$ cat config.mk
export PLATFORM = asap7
export DESIGN_NAME = inst_fetch_unit
export DESIGN_NICKNAME = d
export VERILOG_FILES = /design/src/rtl/vliw_pkg.sv /design/src/rtl/fetch_fifo.sv /design/src/rtl/inst_fetch_unit.sv
export SDC_FILE = /design/constraint.sdc
export NUM_CORES = 2
export LEC_CHECK = 0
export BUFFER_PORTS_ARGS = -buffer_cell BUFx4_ASAP7_75t_R
export CORE_UTILIZATION = 54
export CORNER = TC
export CTS_BUF_LIST = BUFx8_ASAP7_75t_R BUFx16f_ASAP7_75t_R
export DETAILED_ROUTE_END_ITERATION = 10
export HOLD_SLACK_MARGIN = 5.0
export PLACE_DENSITY = 0.83
export SYNTH_ARGS = -nofsm -noshare
export SYNTH_HDL_FRONTEND = slang
export SYNTH_SLANG_ARGS = --single-unit
$ cat constraint.sdc
# times in ps, capacitances in fF
create_clock -name clk -period 290 [get_ports clk]
set_clock_uncertainty 5 [all_clocks]
set_input_delay 29 -clock clk [delete_from_list [all_inputs] [get_ports clk]]
set_output_delay 29 -clock clk [all_outputs]
set_load 1 [all_outputs]
$ cat src/rtl/vliw_pkg.sv
// Shared fetch-path types: bundle/address widths, fetch FSM states
// and the {pc, bundle} entry stored in the fetch buffer.
package vliw_pkg;

  localparam int BUNDLE_W = 128;
  localparam int ADDR_W   = 32;

  typedef enum logic [1:0] {
    IDLE,
    FETCH,
    FULL
  } fetch_state_t;

  typedef struct packed {
    logic [ADDR_W-1:0]   pc;
    logic [BUNDLE_W-1:0] bundle;
  } fetch_entry_t;

endpackage

$ cat src/rtl/fetch_fifo.sv
// Bundle buffer between memory response and decode.
// Flush drops all entries; storage is cleared only by reset.
module fetch_fifo
  import vliw_pkg::*;
#(
  parameter  int DEPTH = 4,
  localparam int PTR_W = $clog2(DEPTH),
  localparam int CNT_W = PTR_W + 1
) (
  input  logic               clk,
  input  logic               rst,
  input  logic               flush,
  input  logic               push,
  input  fetch_entry_t       push_entry,
  input  logic               pop,
  output logic [CNT_W-1:0]   count,
  output fetch_entry_t       head
);

  localparam logic [CNT_W-1:0] FULL_CNT = CNT_W'(DEPTH);

  logic [PTR_W-1:0] wr_q, wr_d;
  logic [PTR_W-1:0] rd_q, rd_d;
  logic [CNT_W-1:0] count_q, count_d;
  fetch_entry_t     mem_q [DEPTH];
  fetch_entry_t     mem_d [DEPTH];

  always_comb begin
    wr_d    = wr_q;
    rd_d    = rd_q;
    count_d = count_q;
    mem_d   = mem_q;
    if (flush) begin
      wr_d    = '0;
      rd_d    = '0;
      count_d = '0;
    end else begin
      if (push) begin
        mem_d[wr_q] = push_entry;
        wr_d        = wr_q + 1'b1;
      end
      if (pop) begin
        rd_d = rd_q + 1'b1;
      end
      count_d = count_q + CNT_W'(push) - CNT_W'(pop);
    end
  end

  always_ff @(posedge clk) begin
    if (!rst) begin
      wr_q    <= '0;
      rd_q    <= '0;
      count_q <= '0;
      for (int i = 0; i < DEPTH; i++) begin
        mem_q[i] <= '0;
      end
    end else begin
      wr_q    <= wr_d;
      rd_q    <= rd_d;
      count_q <= count_d;
      mem_q   <= mem_d;
    end
  end

  assign count = count_q;
  assign head  = mem_q[rd_q];

  a_no_overflow: assert property (
    @(posedge clk) disable iff (!rst)
    !(push && !flush && count_q == FULL_CNT));

  a_no_underflow: assert property (
    @(posedge clk) disable iff (!rst)
    !(pop && !flush && count_q == '0));

endmodule

$ cat src/rtl/inst_fetch_unit.sv
// Instruction fetch: PC sequencing, one-cycle memory handshake,
// credit-based issue into the bundle buffer, redirect flush.
module inst_fetch_unit
  import vliw_pkg::*;
#(
  parameter logic [31:0] RESET_PC    = 32'h0000_0000,
  parameter logic [31:0] BUNDLE_STEP = 32'd1,
  parameter int          FIFO_DEPTH  = 4
) (
  input  logic                clk,
  input  logic                rst,
  input  logic                fetch_en,
  output logic [ADDR_W-1:0]   pc_out,
  input  logic [BUNDLE_W-1:0] inst_bundle_in,
  input  logic                redirect_valid,
  input  logic [ADDR_W-1:0]   redirect_pc,
  output logic                bundle_valid,
  output logic [BUNDLE_W-1:0] bundle_data,
  output logic [ADDR_W-1:0]   bundle_pc,
  input  logic                bundle_ready
);

  localparam int CNT_W = $clog2(FIFO_DEPTH) + 1;
  localparam logic [CNT_W:0] OCC_MAX = (CNT_W+1)'(FIFO_DEPTH);

  fetch_state_t      state_q, state_d;
  logic [ADDR_W-1:0] pc_q, pc_d;
  logic [ADDR_W-1:0] infl_pc_q, infl_pc_d;
  logic              inflight_q, inflight_d;

  logic [CNT_W-1:0]  count;
  fetch_entry_t      head;
  fetch_entry_t      push_entry;
  logic              push, pop, issue;
  logic [CNT_W:0]    occ, next_occ;

  assign bundle_valid = (count != '0);
  assign pop          = bundle_valid & bundle_ready;
  assign push         = inflight_q & ~redirect_valid;
  assign push_entry   = '{pc: infl_pc_q, bundle: inst_bundle_in};

  // Credits count buffered plus in-flight bundles; pops this cycle
  // are not reused for issue.
  assign occ   = {1'b0, count} + {{CNT_W{1'b0}}, inflight_q};
  assign issue = (state_q == FETCH) && fetch_en &&
                 !redirect_valid && (occ < OCC_MAX);
  assign next_occ = occ - {{CNT_W{1'b0}}, pop}
                        + {{CNT_W{1'b0}}, issue};

  always_comb begin
    state_d    = state_q;
    pc_d       = pc_q;
    infl_pc_d  = infl_pc_q;
    inflight_d = issue;
    if (issue) begin
      pc_d      = pc_q + BUNDLE_STEP;
      infl_pc_d = pc_q;
    end
    if (redirect_valid) begin
      pc_d    = redirect_pc;
      state_d = fetch_en ? FETCH : IDLE;
    end else begin
      unique case (state_q)
        IDLE: begin
          if (fetch_en) state_d = FETCH;
        end
        FETCH: begin
          if (!fetch_en)                state_d = IDLE;
          else if (next_occ >= OCC_MAX) state_d = FULL;
        end
        FULL: begin
          if (!fetch_en)               state_d = IDLE;
          else if (next_occ < OCC_MAX) state_d = FETCH;
        end
        default: state_d = IDLE;
      endcase
    end
  end

  always_ff @(posedge clk) begin
    if (!rst) begin
      state_q    <= IDLE;
      pc_q       <= RESET_PC;
      infl_pc_q  <= '0;
      inflight_q <= 1'b0;
    end else begin
      state_q    <= state_d;
      pc_q       <= pc_d;
      infl_pc_q  <= infl_pc_d;
      inflight_q <= inflight_d;
    end
  end

  fetch_fifo #(
    .DEPTH(FIFO_DEPTH)
  ) u_fifo (
    .clk       (clk),
    .rst       (rst),
    .flush     (redirect_valid),
    .push      (push),
    .push_entry(push_entry),
    .pop       (pop),
    .count     (count),
    .head      (head)
  );

  assign pc_out      = pc_q;
  assign bundle_data = head.bundle;
  assign bundle_pc   = head.pc;

endmodule

**Yosys cells after proc, flatten, opt, wreduce, memory -nomap -nowiden**

Cells that the tools add are included.

- Register bits after elaboration: 714
- Output and inout port bits: 193

- $add $sub $neg: 8
- Magnitude comparators: 6
- Eq/ne operators: 5
- Mux-type cells: 16
- Bitwise operators: 6
- Reductions and logical operators: 11

Operator list:

| cell | count |
|---|---|
| 640-bit bitwise mux | 1 |
| 160-bit two-way mux | 3 |
| 160-bit binary-select mux with 2-bit select | 1 |
| 160-bit demux with 2-bit select | 1 |
| 32-bit two-way mux | 2 |
| 32-bit by 1-bit adder with 32-bit output, second input constant | 1 |
| 2-bit two-way mux | 6 |
| 4-bit by 3-bit less-than comparator with 1-bit output, second input constant | 2 |
| 3-bit >= comparator, second input constant | 2 |
| 2-bit NOT with 3-bit output | 2 |
| 2-bit one-hot mux with 3 select lines | 1 |
| 2-bit by 1-bit adder with 2-bit output, second input constant | 2 |
| 3-bit by 1-bit adder with 4-bit output | 1 |
| 4-bit by 1-bit adder with 4-bit output | 1 |
| 4-bit by 3-bit >= comparator with 1-bit output, second input constant | 1 |
| 1-bit logical AND | 4 |
| 4-bit by 3-bit != test with 1-bit output, second input constant | 1 |
| 4-bit != test, second input constant | 1 |
| 4-bit by 1-bit subtractor with 4-bit output | 1 |
| 3-bit by 1-bit adder with 3-bit output | 1 |
| 3-bit by 1-bit less-than comparator with 1-bit output, second input constant | 1 |
| 3-bit != test, second input constant | 1 |
| 3-bit AND reduction | 1 |
| 3-bit nonzero test | 1 |
| other kinds (11) | 13 |

**Logic depth before layout (Yosys ltp)**

- Depth after elaboration: 10
- Mapped depth: 9
- Mapped depth without buffers: 8

**Hierarchy**

Synthesis repeated with hierarchy kept, for this count alone.

- Cell total of the unflattened synthesis: 4,515
- Area, all modules: 548.572 um2

Modules (own cells, without submodules):

| module | times used | cells each | area an instance (um2) | sequential area each (um2) |
|---|---|---|---|---|
| fetch_fifo | 1 | 4,093 | 496.201 | 188.665 |
| inst_fetch_unit | 1 | 422 | 52.371 | 19.537 |

**Worst setup path after synthesis**

No wires, ideal clock.

- Kind: register -> register
- Start: register u_fifo.count_q[1], in the netlist u_fifo.count[1]
- End: register u_fifo.count_q[2], in the netlist u_fifo.count[2]
- Setup time: 16.9 ps
- Arrival: 299.2 ps
- Path slack: -31.1 ps
- Stages on the path, launching flop included: 9
- Path through: DFFHQNx1 > NAND3x1 > NAND3x1 > OA21x2 > NOR3x1 > FAx1 > XNOR2x2 > XNOR2x2 > AND2x2

- Cells in the longest elaborated chain, start to end: 3

RTL lines:

| element | line | source |
|---|---|---|
| from (decl) | fetch_fifo.sv:24 | `logic [CNT_W-1:0] count_q, count_d;` |
| from (signal assigned) | fetch_fifo.sv:60 | `count_q <= count_d;` |
| 3-bit nonzero test | inst_fetch_unit.sv:37 | `assign bundle_valid = (count != '0);` |
| via bundle_valid | inst_fetch_unit.sv:17 | `output logic bundle_valid,` |
| 1-bit bitwise AND | inst_fetch_unit.sv:38 | `assign pop = bundle_valid & bundle_ready;` |
| 3-bit by 1-bit subtractor with 3-bit output | fetch_fifo.sv:45 | `count_d = count_q + CNT_W'(push) - CNT_W'(pop);` |

The timed path passes the listed nets, and every way through them passes these cells.
A chain may end at the register's enable or synchronous reset.

**Final worst setup path**

- Start: register u_fifo.rd_q[1]
- End: output bundle_data[101]

- Cells in the longest elaborated chain, start to end: 4

RTL lines:

| element | line | source |
|---|---|---|
| from (decl) | fetch_fifo.sv:23 | `logic [PTR_W-1:0] rd_q, rd_d;` |
| from (signal assigned) | fetch_fifo.sv:59 | `rd_q <= rd_d;` |
| 2-bit NOT with 3-bit output (implied by the code) | fetch_fifo.sv:66 | `assign head = mem_q[rd_q];` |
| 160-bit binary-select mux with 2-bit select | fetch_fifo.sv:66 |  |
| 160-bit two-way mux (implied by the code) (2 in series) | fetch_fifo.sv:66 |  |
| to (decl) | inst_fetch_unit.sv:18 | `output logic [BUNDLE_W-1:0] bundle_data,` |

Every way passes these cells. The select of a mux whose other input is x is not followed.

==> results.json <==
{
  "status": "finished with violations",
  "violations": "negative setup slack",
  "diodes": 0,
  "wl_um": 11300,
  "postLayoutCoreUtil_pct": 65.7,
  "cp_cell_sequence": "BUFx24 > AO21x1 > BUFx4f",
  "holdPathEnd": "pc_out[30]",
  "fp.dieW_um": 32.0,
  "cts_buffer_depth": 3,
  "place_inst": 4144,
  "drtPass1Iterations": 4,
  "drcViolationCount": 0,
  "final_nets": 4588,
  "dr_wl_m4_um": 1350,
  "dp_hpwl_um": 6890,
  "core_um2": 889,
  "tightest_slew_ps": 210,
  "drt-initial-drc-count": 991,
  "hold_depth": 5,
  "crit_start": "u_fifo.rd_q[1]",
  "r2r_start": "inflight_q",
  "leakage_uw": 0.662,
  "r2r-end": "u_fifo.mem_q[205]",
  "whs_ps": 11.3,
  "layoutNonFillerInstCount": 4726,
  "critical_path_arrival_ps": 368,
  "finalPower_uw": 5460,
  "finalSetupViolations": 251,
  "fmax_mhz": 2490,
  "clk_latency_ps": 97,
  "comb_power_share_pct": 8.6,
  "grt_max_degree": 162,
  "hold_start": "redirect_pc[30]",
  "p_sw_uw": 1240,
  "required_ps": 256,
  "dieArea_um2": 1020,
  "period_share_pct": 139,
  "p_per_area_nw_per_um2": 9340,
  "synth-seq-cells": 714,
  "synth_area_um2": 485,
  "via_per_inst": 7.99,
  "worstSetupPathType": "register to output pin",
  "cp_slowest_stage_delay_ps": 81,
  "area_growth_pct": 20.4,
  "drive_above_1_share_pct": 50.0,
  "path_clk_slew_ps": 17,
  "grt_overflow": 0,
  "max-vdd-ir-drop_v": 0.00548,
  "die_y_um": 32.0,
  "synthDistinctLibCells": 34,
  "portBuffers": 357,
  "dr_wl_m3_um": 5660,
  "cts_tree": "built",
  "final_hold_viol_count": 0,
  "postRouteAntennaNets": 0,
  "grt_pass1_wl_um": 17500,
  "internal_power_uw": 4220,
  "cts_sinks": 714,
  "hold_path_class": "input port to register",
  "netlist_instances": 3670,
  "cp_max_fo": 161,
  "clockRootBuffer": "BUFx8",
  "worst_slack_ps": -112,
  "first_global_vias": 33800,
  "critPathCaptureType": "output pin",
  "yosysWarnings": 1,
  "synth-seq-area-share_pct": 42.9,
  "syn-num-nets": 3836,
  "gp_congestion": 0.572,
  "pwr-share-clk_pct": 36.7,
  "power_frac_seq_pct": 54.7,
  "track_usage_pct": 12.7,
  "cts_max_level": 2,
  "final.min_clock_period_ps": 402,
  "drv_cap": 0,
  "cp_slowest_cell": "DFFHQNx3",
  "grt_setup_unrepaired": "yes",
  "reg2reg_setup_slack_ps": -11,
  "most-common-layout-cells": "OA211x2, NAND2x1, DFFHQNx1, BUFx2, BUFx4",
  "cts_inserted_buffers": 40,
  "boundaryPins": 358,
  "routed.top_layer": "M5",
  "start_util_pct": 54.6,
  "p_sw_share_pct": 22.7,
  "vias": 37800,
  "routedWlPerCell_um": 2.39,
  "maxSlewHeadroom_pct": 34.5,
  "wl_m2_um": 3990,
  "maxSlewViolCount": 0,
  "worst_setup_path_start_kind": "register",
  "avgSynthCellArea_um2": 0.132,
  "final_common_cell": "OA211x2",
  "reg2reg_depth": 7,
  "rows": 110
}
==> critical path, delay by kind of cell, from the launching register on <==
family / cells / cell delay [ps]
compound gates: 1 / 57
buf+inv: 2 / 69
flops: 1 / 81
==> state kept, by name, indices dropped and copies added, names as in the netlist <==
register / cells
infl_pc_q: 32
inflight_q: 1
pc_out: 32
state_q: 2
u_fifo.count: 3
u_fifo.mem_q: 640
u_fifo.rd_q: 2
u_fifo.wr_q: 2
==> power by group through the flow <==
| stage | Sequential, uW | Combinational, uW | Clock [uW] |
|---|---|---|---|
| after global placement | 3080 | 347 | 0 |
| after floorplan | 3090 | 186 | 0 |
| after CTS | 2990 | 459 | 2010 |
| after global routing | 2980 | 486 | 2080 |
| after detailed placement | 3080 | 349 | 0 |
| final | 2980 | 469 | 2000 |
==> cells in the mapped netlist <==
cell,count,area (um2)
FAx1,1,0.204
BUFx3,4,0.350
AND4x1,4,0.408
XNOR2x2,9,1.44
INVx1,240,10.5
AND2x2,14,1.22
OR4x1,16,1.63
NAND2x1,813,71.1
AO31x2,1,0.233
NAND3x1,2,0.321
BUFx2,347,25.3
OR3x2,1,0.102
AO32x1,19,2.22
OR2x2,187,16.4
NOR2x1,18,1.57
BUFx6f,1,0.146
AOI211x1,3,0.525
AO22x2,1,0.146
OAI21x1,167,19.5
DFFHQNx1,714,208
AO221x1,4,0.583
OR5x1,5,0.583
OR3x1,16,1.40
OA31x2,1,0.219
OAI22x1,1,0.146
AND3x1,10,0.875
NOR3x1,3,0.481
AOI21x1,2,0.233
AO21x1,174,15.2
AO22x1,18,2.36
AND5x2,1,0.292
OA211x2,831,96.9
OA21x2,40,4.08
XOR2x2,2,0.321
==> stage by stage <==
step	setup WS [ps]	cell area [um2]	setup TNS (ps)
floorplan	-10.8	485	-53.7
global placement	-8.27	528	-157
finish	-112	584	-16284
global route	-122	584	-18412
CTS	-102	581	-15190
detailed placement	-9.92	528	-215
==> routing by layer <==
layer | vias up | GRT usage, %
M7 | - | 0
M6 | 0 | 0
M5 | 0 | 2.45
M4 | 299 | 2.49
M3 | 2759 | 26.4
M2 | 20500 | 30.4
M1 | 14200 | -
==> repair_timing <==
action | in CTS | in global routing
hold endpoints to repair | 606 | 1
cloned | 0 | 6
gates resized for setup | 47 | 33
setup buffers | 0 | 3
endpoints found under the setup margin | 202 | 445
pin swaps | 18 | 21
hold buffers | 502 | 1
==> layout make-up <==
class	count	area (um2)
clock buffers	46	13.3
clock inverters	24	1.66
fillers	3908	305
inverters	240	10.8
multi-input cells	2364	241
flip-flops and latches	714	208
well taps	276	8.05
repair buffers	1062	101
==> worst max-delay path by stage <==
stage,end,slack [ps],cells past startpoint
after global placement,pc_out[0],-8,7
final,bundle_data[101],-112,3
after CTS,bundle_pc[16],-102,6
after global routing,bundle_pc[16],-122,6
after floorplan,pc_out[31],-11,7
after detailed placement,pc_out[0],-10,7
==> kinds of logic after synthesis <==
family,Yosys count,share of synthesized area (%)
buffers and inverters,592,7.48
AOI/OAI and AO/OA,1262,29.3
xor gates and xnor gates,11,0.364
DFF,714,42.9
and+or+nand+nor,1090,19.9
adders and majority gates,1,0.0421
(Power assumes the default switching activity.)
